`config.mk`:
```
export PLATFORM = asap7
export DESIGN_NAME = contador_32_ctrl
export DESIGN_NICKNAME = d
export VERILOG_FILES = /design/src/rtl/contador_32_ctrl.sv
export SDC_FILE = /design/constraint.sdc
export NUM_CORES = 1
export LEC_CHECK = 0
export ABC_CLOCK_PERIOD_IN_PS = 550
export BUFFER_PORTS_ARGS = -buffer_cell BUFx2_ASAP7_75t_R
export CORE_ASPECT_RATIO = 1.1
export CORE_MARGIN = 3
export CORE_UTILIZATION = 54
export CORNER = TC
export CTS_BUF_LIST = BUFx16f_ASAP7_75t_R
export DETAILED_ROUTE_END_ITERATION = 16
export PLACE_DENSITY = 0.95
export RECOVER_POWER = 25
export SLEW_MARGIN = 20
export SYNTH_ARGS = -nofsm -noshare
export SYNTH_HDL_FRONTEND = slang
export SYNTH_SLANG_ARGS = --single-unit
```
`constraint.sdc`:
```
# times in ps, capacitances in fF
create_clock -name clk -period 550 [get_ports clk]
set_input_delay 55 -clock clk [delete_from_list [all_inputs] [get_ports clk]]
set_output_delay 55 -clock clk [all_outputs]
set_load 2 [all_outputs]
```
`src/rtl/contador_32_ctrl.sv`:
```
// Sequencer that drives eight cascaded 4-bit counter stages as one 32-bit counter.
// Build option: define CONTADOR_CTRL_WRAP_STOP_EN to end a RUN command on the first 32-bit wrap.
module contador_32_ctrl #(
    parameter int STAGES = 8,
    parameter int STEP_W = 16
) (
    input  logic                  clk,
    input  logic                  reset,
    input  logic                  cmd_valid,
    output logic                  cmd_ready,
    input  logic [1:0]            cmd_op,
    input  logic [STEP_W-1:0]     cmd_steps,
    input  logic [4*STAGES-1:0]   cmd_data,
    input  logic [4*STAGES-1:0]   stage_q,
    output logic [STAGES-1:0]     stage_enable,
    output logic [2*STAGES-1:0]   stage_mode,
    output logic [4*STAGES-1:0]   stage_d,
    output logic                  stage_reset,
    output logic                  busy,
    output logic                  done,
    output logic                  wrap32,
    output logic [STEP_W-1:0]     steps_left
);

    typedef enum logic [1:0] {
        ST_IDLE = 2'd0,
        ST_LOAD = 2'd1,
        ST_RUN  = 2'd2,
        ST_DONE = 2'd3
    } state_t;

    localparam logic [1:0] OP_UP   = 2'd0;
    localparam logic [1:0] OP_DOWN = 2'd1;
    localparam logic [1:0] OP_UP3  = 2'd2;
    localparam logic [1:0] OP_LOAD = 2'd3;

    state_t                 state_reg, state_next;
    logic [1:0]             op_reg;
    logic [4*STAGES-1:0]    data_reg;
    logic [STEP_W-1:0]      steps_left_reg, steps_left_next;
    logic [2*STAGES-1:0]    mode_reg, mode_next;
    logic                   wrap32_reg;

    logic [STAGES-1:0]      term;
    logic [STAGES-1:0]      en_run;
    logic [STAGES-1:0]      carry;
    logic [2*STAGES-1:0]    accept_mode;

    // Terminal-count detection per stage is derived from the stage Q value only.
    generate
        for (genvar gi = 0; gi < STAGES; gi++) begin : g_stage
            logic [3:0] nib;
            assign nib = stage_q[4*gi +: 4];
            assign term[gi] = (op_reg == OP_DOWN)             ? (nib == 4'h0) :
                              ((op_reg == OP_UP3) && (gi == 0)) ? (nib >= 4'hD) :
                                                                  (nib == 4'hF);
            assign accept_mode[2*gi +: 2] = (cmd_op == OP_DOWN)             ? 2'd1 :
                                            ((cmd_op == OP_UP3) && (gi == 0)) ? 2'd2 :
                                                                                2'd0;
        end
    endgenerate

    // Ripple enable chain: a stage steps only when every lower stage carries out.
    always_comb begin
        en_run = '0;
        carry  = '0;
        for (int k = 0; k < STAGES; k++) begin
            en_run[k] = (k == 0) ? 1'b1 : carry[k-1];
            carry[k]  = en_run[k] & term[k];
        end
    end

    always_comb begin
        state_next      = state_reg;
        steps_left_next = steps_left_reg;
        mode_next       = mode_reg;
        stage_enable    = '0;
        stage_d         = '0;
        cmd_ready       = 1'b0;
        busy            = 1'b1;
        done            = 1'b0;
        case (state_reg)
            ST_IDLE: begin
                cmd_ready = 1'b1;
                busy      = 1'b0;
                if (cmd_valid) begin
                    if (cmd_op == OP_LOAD) begin
                        state_next = ST_LOAD;
                        mode_next  = '1;
                    end else if (cmd_steps == '0) begin
                        state_next      = ST_DONE;
                        steps_left_next = cmd_steps;
                    end else begin
                        state_next      = ST_RUN;
                        steps_left_next = cmd_steps;
                        mode_next       = accept_mode;
                    end
                end
            end
            ST_LOAD: begin
                stage_enable = '1;
                stage_d      = data_reg;
                state_next   = ST_DONE;
            end
            ST_RUN: begin
                stage_enable    = en_run;
                steps_left_next = steps_left_reg - STEP_W'(1);
`ifdef CONTADOR_CTRL_WRAP_STOP_EN
                if ((steps_left_reg == STEP_W'(1)) || carry[STAGES-1]) begin
                    state_next = ST_DONE;
                end
`else
                if (steps_left_reg == STEP_W'(1)) begin
                    state_next = ST_DONE;
                end
`endif
            end
            ST_DONE: begin
                done       = 1'b1;
                state_next = ST_IDLE;
            end
            default: state_next = ST_IDLE;
        endcase
    end

    always_ff @(posedge clk) begin
        if (reset) begin
            state_reg      <= ST_IDLE;
            steps_left_reg <= '0;
            mode_reg       <= '0;
            wrap32_reg     <= 1'b0;
            op_reg         <= OP_UP;
            data_reg       <= '0;
        end else begin
            state_reg      <= state_next;
            steps_left_reg <= steps_left_next;
            mode_reg       <= mode_next;
            wrap32_reg     <= (state_reg == ST_RUN) && carry[STAGES-1];
            if ((state_reg == ST_IDLE) && cmd_valid) begin
                op_reg   <= cmd_op;
                data_reg <= cmd_data;
            end
        end
    end

    assign stage_mode  = mode_reg;
    assign stage_reset = reset;
    assign wrap32      = wrap32_reg;
    assign steps_left  = steps_left_reg;

endmodule
```
==> results.py, run 1 <==
metrics = {
    "outcome": {
        "status": "completed",
    },
    "global_routing": {
        "grt_max_degree": 68,
        "grtUsageTotal_pct": 7.45,
        "grt_pass1_wl_um": 2250,
        "gr-total-overflow": 0,
        "grt_pass1_vias": 4041,
    },
    "logic_synthesis": {
        "synthesis.area_um2": 48.4,
        "ys_types": 30,
        "yosysTopAreaCell": "DFFHQNx1",
        "avgSynthCellArea_um2": 0.121,
        "netlist_instances": 400,
        "synth_top_area_share_pct": 33.7,
        "ys_seq_area_share_pct": 33.7,
        "yosysWarnings": 1,
        "synth-seq-cells": 56,
        "syn_nets": 485,
        "ys_top_cells_by_area": "DFFHQNx1 (34%), OA211x2 (10%), NAND2x1 (9.8%)",
    },
    "floorplanning": {
        "fp.dieArea_um2": 239,
        "die_h_um": 15.9,
        "rows": 35,
        "initial_core_util_pct": 57.1,
        "die_w_um": 15.0,
        "core_um2": 84.7,
        "ios": 162,
    },
    "detailed_routing": {
        "routedWlPerCell_um": 2.58,
        "first_iter_violations": 117,
        "drc": 0,
        "drtAntennaViolNets": 0,
        "dr.pass1.iters": 4,
        "via_per_inst": 7.13,
        "vias": 4301,
        "drt-total-wl_um": 1560,
    },
    "clock_network": {
        "postCtsSetupBuffers": 0,
        "cts_buffer_depth": 2,
        "cts_hold_buf": 0,
        "cts_sinks": 56,
        "clk_pin_slew_ps": 14,
        "htree_levels": 2,
        "numCtsBuffers": 5,
        "post_cts_resized": 0,
        "insertion_delay_ps": 41,
        "cts_tree": "built",
        "cts-root-buf": "BUFx16f",
    },
    "placed_design": {
        "port_buffers": 161,
        "hpwl_um": 1270,
        "routabilityCongestion": 0.529,
    },
    "power_and_ir_drop": {
        "power_density_mw_per_mm2": 6340,
        "seqPwrFrac_pct": 39.8,
        "finalPower_mw": 0.390,
        "power_frac_comb_pct": 28.6,
        "clkPwrFrac_pct": 31.7,
        "leakage_nw": 53.6,
        "p_int_mw": 0.271,
        "p_sw_mw": 0.120,
        "p_sw_share_pct": 30.6,
        "peakVddDrop_mv": 2.20,
    },
    "timing": {
        "setup_viol": 0,
        "tns_ps": 0,
        "report.final.slew_viol_count": 0,
        "fin_crit_sh_pct": 74.9,
        "fmax_mhz": 2430,
        "rsz0062_at_grt": "false",
        "timing.hold.ws_ps": 42.5,
        "relSlewSlack_pct": 30.0,
        "period_needed_ps": 412,
        "skew_ps": 2.80,
        "hold_violations": 0,
        "max_slew.worst_pin.slew_ps": 224,
    },
    "finish": {
        "drive_gt1_share_pct": 48.0,
        "antenna_cells": 0,
        "final_util_pct": 72.7,
        "largest_reg_flops": 32,
        "nFillCells": 456,
        "syn2layout_area_growth_pct": 27.3,
        "fin_nets": 617,
    },
    "job": {
        "drv_cap": 0,
    },
    "worst_setup_path": {
        "cp-end-kind": "output port",
        "r2r_end": "stage_mode[13]",
        "r2r_slack_ps": 188,
        "critPathMaxFanout": 13,
        "worst_r2r_path_depth": 7,
        "arrival_ps": 357,
        "worstSetupPathType": "reg -> out",
        "start_kind": "flop",
        "critPathRequiredTime_ps": 495,
        "r2r_start": "state_reg[0]",
    },
    "worst_hold_path": {
        "worstHoldPathCells": 2,
        "hp-class": "in -> reg",
        "hold_start": "reset",
        "min_to": "wrap32",
    },
}
==> synth_stat cells, drive strengths merged <==
| library cell | number |
|---|---|
| DFFHQN | 56 |
| NAND2 | 54 |
| OA211 | 42 |
| BUF | 40 |
| NOR2 | 38 |
| INV | 30 |
| AO21 | 21 |
| OA21 | 19 |
| AND4 | 16 |
| AND2 | 14 |
| OAI21 | 11 |
| OR4 | 11 |
| AND3 | 10 |
| AO32 | 6 |
| OR3 | 6 |
| AOI21 | 5 |
| OR2 | 4 |
| OR5 | 4 |
| AOI211 | 3 |
| AOI221 | 3 |
| AND5 | 2 |
| AO222 | 1 |
| AO22 | 1 |
| NAND3 | 1 |
| OA31 | 1 |
| OAI22 | 1 |
==> worst max-delay path, stage by stage (launching register included) <==
cell,delay (ps)
DFFHQNx1,96
INVx2,36
OR5x1,47
OA211x2,46
OR5x1,49
NAND2x1,14
BUFx2,25
==> power groups by stage <==
stage	sequential, mW	combinational (mW)	clock (mW)
after detailed placement	0.158	0.111	0
after CTS	0.155	0.112	0.124
after floorplan	0.155	0.0857	0
final	0.155	0.112	0.124
after global placement	0.158	0.109	0
after global routing	0.156	0.117	0.128
==> cells by family after synthesis <==
kind of cell / synth area share [%]
simple gates: 30.3
flops: 33.7
buf+inv: 9.01
compound gates: 27.0
==> worst max path at each step <==
stage                 start               to  slack (ps)  cells after the start
2_1_floorplan     op_reg[1]  stage_enable[7]         240                      6
3_3_place_gp   state_reg[0]  stage_enable[7]         194                      6
3_5_place_dp   state_reg[0]  stage_enable[7]         185                      6
4_1_cts        state_reg[0]  stage_enable[7]         139                      6
5_1_grt        state_reg[0]  stage_enable[7]         127                      6
6_report       state_reg[0]  stage_enable[7]         138                      6
==> cell usage in the layout, fill, tap and decap left out, types with 2 or more instances in the layout <==
cell type / Yosys / final
BUFx2: 38 / 161
DFFHQNx1: 56 / 56
NAND2x1: 54 / 54
OA211x2: 42 / 42
NOR2x1: 38 / 38
INVx1: 27 / 28
AO21x1: 21 / 21
OA21x2: 19 / 19
AND4x1: 16 / 16
AND2x2: 14 / 14
OR4x1: 11 / 11
OAI21x1: 11 / 11
AND3x1: 10 / 10
OR3x1: 6 / 6
AO32x1: 6 / 6
BUFx16f: 0 / 6
AOI21x1: 5 / 5
OR5x1: 4 / 4
BUFx3: 1 / 4
INVx2: 3 / 3
AOI211x1: 3 / 3
AOI221x1: 3 / 3
OR2x2: 3 / 3
AND5x1: 2 / 2
==> per-stage QoR <==
stage               std cells  area (um2)  setup slack [ps]
finish                    603        61.6               138
global route              603        61.6               127
CTS                       603        61.6               139
detailed placement        595        59.5               185
global placement          595        59.5               194
floorplan                 400        48.4               240
==> area by class of cell <==
class	count	area (um2)	share of cell area (%)
repair buffers	165	12.1	19.6
inverters	30	1.36	2.20
clock buffers	6	1.92	3.12
flip-flops and latches	56	16.3	26.5
multi-input cells	274	27.7	45.0
clock inverters	2	0.146	0.237
well taps	70	2.04	3.31
==> per-layer routing <==
layer	track usage, %	routed length, um
M2	13.4	479
M3	13.3	652
M4	5.32	252
M5	5.08	170
M6	0	0
M7	0	0
Power figures use the tool's default switching activity.
==> run 2, diff against run 1 <==
--- a/config.mk
+++ b/config.mk
@@ -5,15 +5,16 @@
 export SDC_FILE = /design/constraint.sdc
 export NUM_CORES = 1
 export LEC_CHECK = 0
-export ABC_CLOCK_PERIOD_IN_PS = 550
+export ABC_AREA = 1
+export ABC_CLOCK_PERIOD_IN_PS = 390
 export BUFFER_PORTS_ARGS = -buffer_cell BUFx2_ASAP7_75t_R
 export CORE_ASPECT_RATIO = 1.1
 export CORE_MARGIN = 3
-export CORE_UTILIZATION = 54
+export CORE_UTILIZATION = 51
 export CORNER = TC
 export CTS_BUF_LIST = BUFx16f_ASAP7_75t_R
 export DETAILED_ROUTE_END_ITERATION = 16
-export PLACE_DENSITY = 0.95
+export PLACE_DENSITY = 0.94
 export RECOVER_POWER = 25
 export SLEW_MARGIN = 20
 export SYNTH_ARGS = -nofsm -noshare
==> constraint.sdc (replaced) <==
# times in ps, capacitances in fF
create_clock -name clk -period 390 [get_ports clk]
set_input_delay 39 -clock clk [delete_from_list [all_inputs] [get_ports clk]]
set_output_delay 39 -clock clk [all_outputs]
set_load 2 [all_outputs]
==> results.py, run 2 <==
metrics = {
    "power_and_ir_drop": {
        "finalPower_mw": 0.640,
        "peakVddDrop_mv": 4.05,
        "power_density_mw_per_mm2": 9530,
        "leakage_nw": 57.9,
    },
    "floorplanning": {
        "rows": 38,
        "fp.dieArea_um2": 264,
        "die_w_um": 15.8,
        "core_um2": 99.7,
        "ios": 162,
        "initial_core_util_pct": 53.7,
        "die_h_um": 16.8,
    },
    "timing": {
        "tns_ps": 0,
        "setup_viol": 0,
        "skew_ps": 2.90,
        "relSlewSlack_pct": 38.9,
        "period_needed_ps": 359,
        "rsz0062_at_grt": "false",
        "max_slew.worst_pin.slew_ps": 196,
        "hold_violations": 0,
        "fin_crit_sh_pct": 92.0,
        "post-route-worst-setup-slack_ps": 31.1,
        "report.final.slew_viol_count": 0,
        "timing.hold.ws_ps": 20.0,
        "fmax_mhz": 2790,
    },
    "placed_design": {
        "pre_cts_ws_ps": 76.1,
        "hpwl_um": 1320,
        "dp.cells": 644,
        "port_buffers": 161,
        "routabilityCongestion": 0.563,
        "post_dp_cell_area_um2": 64.9,
    },
    "clock_network": {
        "htree_levels": 2,
        "numCtsBuffers": 5,
        "cts-root-buf": "BUFx16f",
        "cts_sinks": 56,
        "postCtsSetupBuffers": 0,
        "insertion_delay_ps": 42,
        "post_cts_resized": 0,
        "clk_pin_slew_ps": 15,
        "cts_tree": "built",
        "cts_hold_buf": 0,
        "cts_buffer_depth": 2,
    },
    "logic_synthesis": {
        "yosysTopAreaCell": "DFFHQNx1",
        "synthesis.area_um2": 53.6,
        "post-synth-top-count-cell": "NOR2x1",
        "synth_common_cells": "NOR2x1 (62), DFFHQNx1 (56), AOI21x1 (51), OA21x2 (48), INVx1 (32)",
        "netlist_instances": 438,
        "synth_top_area_share_pct": 30.5,
        "ys_seq_area_share_pct": 30.5,
        "synth_top_flop_cell": "DFFHQNx1",
        "yosysWarnings": 1,
        "syn_nets": 523,
        "ys_top_cells_by_area": "DFFHQNx1 (30%), AOI21x1 (11%), NOR2x1 (10%)",
        "avgSynthCellArea_um2": 0.122,
        "synth-seq-cells": 56,
        "synth_async_sr_flop_share_pct": 0,
        "ys_types": 39,
    },
    "detailed_routing": {
        "first_iter_violations": 99,
        "dr.pass1.iters": 4,
        "drtAntennaViolNets": 0,
        "vias": 4269,
        "m2_length_um": 381,
        "routedWlPerCell_um": 2.36,
        "drc": 0,
        "dr_wl_m4_um": 335,
        "drt-total-wl_um": 1540,
        "m3_length_um": 632,
        "via_per_inst": 6.55,
    },
    "finish": {
        "final_common_cell": "BUFx2",
        "antenna_cells": 0,
        "largest_reg_flops": 32,
        "syn2layout_area_growth_pct": 25.4,
        "fin_nets": 660,
        "drive_gt1_share_pct": 46.0,
        "final_cell_mix": "BUFx2 (161), NOR2x1 (62), DFFHQNx1 (56), AOI21x1 (51), OA21x2 (48)",
        "stdcell_count": 652,
        "final_area_um2": 67.2,
        "final_util_pct": 67.4,
    },
    "global_routing": {
        "gr-total-overflow": 0,
        "grtUsageTotal_pct": 6.83,
        "grt_pass1_vias": 4294,
        "grt_pass1_wl_um": 2280,
        "grt_max_degree": 45,
    },
    "worst_setup_path": {
        "cp_common_cell": "NOR2x2",
        "worstSetupPathType": "reg -> out",
        "worst_path_max_delay_cell": "DFFHQNx1",
        "arrival_ps": 320,
        "critPathRequiredTime_ps": 351,
        "crit_path_max_incr_delay_ps": 94,
        "path_cells": "NOR2x2 -> INVx2 -> NOR2x2 -> NAND3x1 -> OAI21x1 -> BUFx2",
        "critPathMaxFanout": 15,
        "cp-end-kind": "output port",
        "start_kind": "flop",
    },
    "job": {
        "drv_cap": 0,
    },
    "worst_hold_path": {
        "hp-class": "in -> reg",
    },
    "outcome": {
        "status": "completed",
    },
}
## run 2: kinds of logic after synthesis
family / share of synthesized area [%]
compound gates: 29.2
xor+xnor: 0.299
fa+ha+maj: 0.245
buf+inv: 9.96
flops: 30.5
simple gates: 29.8
## run 2: routing by layer
layer | track usage [%] | up-vias | part of all wire (%)
M2 | 9.86 | 2137 | 25
M1 | - | 1711 | -
M5 | 4.98 | 0 | 12
M6 | 0 | 0 | 0
M7 | 0 | - | 0
M3 | 12.0 | 321 | 41
M4 | 7.46 | 100 | 22
## run 2: report_power, final
part | switching (mW) | leakage (nW) | internal (mW) | total (mW)
registers | 0.0232 | 12.6 | 0.204 | 0.227
clock network | 0.0677 | 3.71 | 0.125 | 0.193
logic | 0.124 | 41.6 | 0.0951 | 0.220
total | 0.215 | 57.9 | 0.425 | 0.640
## run 2: path summary, 6_finish.rpt
| path | startpoint | to | slack (ps) | cells after the start |
|---|---|---|---|---|
| setup reg to reg | state_reg[1] | steps_left[14] | 103 | 6 |
| hold / removal | cmd_data[30] | data_reg[30] | 20 | 2 |
| hold reg to reg | stage_mode[1] | stage_mode[1] | 64 | 3 |
| setup / recovery | state_reg[1] | stage_enable[7] | 31 | 6 |
## run 2: final cells by class
type | count | area (um2)
inverters | 40 | 1.92
well taps | 76 | 2.22
flip-flops and latches | 56 | 16.3
clock inverters | 1 | 0.102
multi-input cells | 305 | 31.9
fillers | 539 | 32.5
repair buffers | 167 | 12.4
clock buffers | 7 | 2.25
## run 2: worst max-delay path: cells and delay by family (launching register included)
family	cells	cell delay (ps)
AO/OA/AOI/OAI	1	15
flip-flops	1	94
AND/OR/NAND/NOR	3	99
buffers and inverters	2	70
==> run 3, diff against run 2 <==
--- a/config.mk
+++ b/config.mk
@@ -5,12 +5,11 @@
 export SDC_FILE = /design/constraint.sdc
 export NUM_CORES = 1
 export LEC_CHECK = 0
-export ABC_AREA = 1
 export ABC_CLOCK_PERIOD_IN_PS = 390
 export BUFFER_PORTS_ARGS = -buffer_cell BUFx2_ASAP7_75t_R
 export CORE_ASPECT_RATIO = 1.1
 export CORE_MARGIN = 3
-export CORE_UTILIZATION = 51
+export CORE_UTILIZATION = 50
 export CORNER = TC
 export CTS_BUF_LIST = BUFx16f_ASAP7_75t_R
 export DETAILED_ROUTE_END_ITERATION = 16
==> results.py, run 3 (synthesis results as in run 1) <==
metrics = {
    "clock_network": {
        "cts_sinks": 56,
        "postCtsSetupBuffers": 0,
        "cts_tree": "built",
        "cts-root-buf": "BUFx16f",
        "cts_buffer_depth": 2,
        "clk_pin_slew_ps": 13,
        "post_cts_resized": 0,
        "htree_levels": 2,
        "numCtsBuffers": 5,
        "insertion_delay_ps": 42,
        "cts_hold_buf": 0,
    },
    "detailed_routing": {
        "routedWlPerCell_um": 2.47,
        "drt-total-wl_um": 1510,
        "vias": 4316,
        "drtAntennaViolNets": 0,
        "via_per_inst": 7.08,
        "dr.pass1.iters": 4,
        "drc": 0,
        "first_iter_violations": 211,
    },
    "outcome": {
        "status": "completed",
    },
    "floorplanning": {
        "ios": 162,
        "die_w_um": 15.4,
        "initial_core_util_pct": 51.9,
        "core_um2": 93.3,
        "fp.dieArea_um2": 251,
        "die_h_um": 16.3,
        "rows": 37,
    },
    "worst_setup_path": {
        "worstSetupPathType": "reg -> out",
        "critPathRequiredTime_ps": 351,
        "arrival_ps": 339,
        "critPathMaxFanout": 12,
        "crit_path_max_incr_delay_ps": 97,
        "worst_path_max_delay_cell": "DFFHQNx1",
        "path_cells": "OR3x1 -> AO222x2 -> OR5x1 -> NAND2x1 -> BUFx2",
        "cp-end-kind": "output port",
        "start_kind": "flop",
    },
    "timing": {
        "relSlewSlack_pct": 36.2,
        "tns_ps": 0,
        "fin_crit_sh_pct": 97.0,
        "period_needed_ps": 378,
        "setup_viol": 0,
        "max_slew.worst_pin.slew_ps": 204,
        "rsz0062_at_grt": "false",
        "hold_violations": 0,
        "report.final.slew_viol_count": 0,
        "skew_ps": 2.80,
        "fmax_mhz": 2640,
    },
    "finish": {
        "largest_reg_flops": 32,
        "final_cell_mix": "BUFx2 (161), DFFHQNx1 (56), NAND2x1 (54), OA211x2 (42), NOR2x1 (38)",
        "final_util_pct": 66.3,
        "stdcell_count": 610,
        "syn2layout_area_growth_pct": 27.8,
        "fin_nets": 620,
        "antenna_cells": 0,
        "drive_gt1_share_pct": 48.5,
        "final_common_cell": "BUFx2",
    },
    "placed_design": {
        "hpwl_um": 1260,
        "dp.cells": 602,
        "routabilityCongestion": 0.547,
        "port_buffers": 161,
    },
    "power_and_ir_drop": {
        "peakVddDrop_mv": 3.05,
        "power_density_mw_per_mm2": 8640,
        "leakage_nw": 53.8,
    },
    "global_routing": {
        "gr-total-overflow": 0,
        "grtUsageTotal_pct": 6.93,
        "grt_max_degree": 48,
        "grt_pass1_vias": 4069,
        "grt_pass1_wl_um": 2210,
    },
    "worst_hold_path": {
        "hp-class": "in -> reg",
    },
    "job": {
        "drv_cap": 0,
    },
}
run 3: cell count changes in the layout (fill, tap and decap cells not counted), sizes merged, moves of 8 or more:
cell and delta:
AND4 +14, AOI21 -46, INV -8, NAND2 +19, NAND3 -9, NOR2 -30, OA21 -29, OA211 +39
OAI21 -9
run 3: power by group:
group / switching (mW) / internal [mW] / leakage (nW) / total (mW)
clock network: 0.0655 / 0.0921 / 2.81 / 0.158
registers: 0.0196 / 0.198 / 12.6 / 0.218
logic: 0.0834 / 0.0759 / 38.4 / 0.159
total: 0.168 / 0.366 / 53.8 / 0.534
run 3: cell type report:
type / count / area [um2]
fillers: 483 / 31.5
multi-input cells: 274 / 27.7
clock buffers: 5 / 1.60
flip-flops and latches: 56 / 16.3
inverters: 30 / 1.36
well taps: 74 / 2.16
repair buffers: 168 / 12.5
clock inverters: 3 / 0.233
run 3: worst paths after layout:
kind / startpoint / to / slack [ps] / cells after the start
setup / recovery: op_reg[0] / stage_enable[7] / 12 / 5
hold / removal: reset / steps_left[3] / 23 / 2
setup reg to reg: state_reg[1] / steps_left[14] / 83 / 6
hold reg to reg: steps_left[5] / steps_left[5] / 68 / 1
run 3: per-stage QoR:
step	worst slack (ps)	total power, mW	hold slack [ps]	cell area [um2]
after floorplan	96.1	0.339	53.4	48.4
after global placement	64.4	0.378	66.6	60.0
after detailed placement	58.4	0.381	66.0	60.0
after CTS	11.5	0.536	21.8	61.9
after global routing	1.27	0.550	24.0	61.9
final	11.8	0.534	22.7	61.9
run 3: routing by layer:
layer / part of all wire, % / wire (um) / global-route usage (%) / vias to the layer above
M1: - / - / - / 1671
M2: 30 / 455 / 12.7 / 2178
M3: 40 / 607 / 11.9 / 365
M4: 19 / 290 / 5.58 / 100
M5: 10 / 155 / 4.37 / 2
M6: 0 / 0 / 0 / 0
M7: 0 / 0 / 0 / -
run 3: worst max-delay path: cells and delay by family (launching register included):
kind / cells / cell delay [ps]
and+or+nand+nor: 3 / 122
buffers and inverters: 1 / 26
DFF: 1 / 97
AOI/OAI and AO/OA: 1 / 51
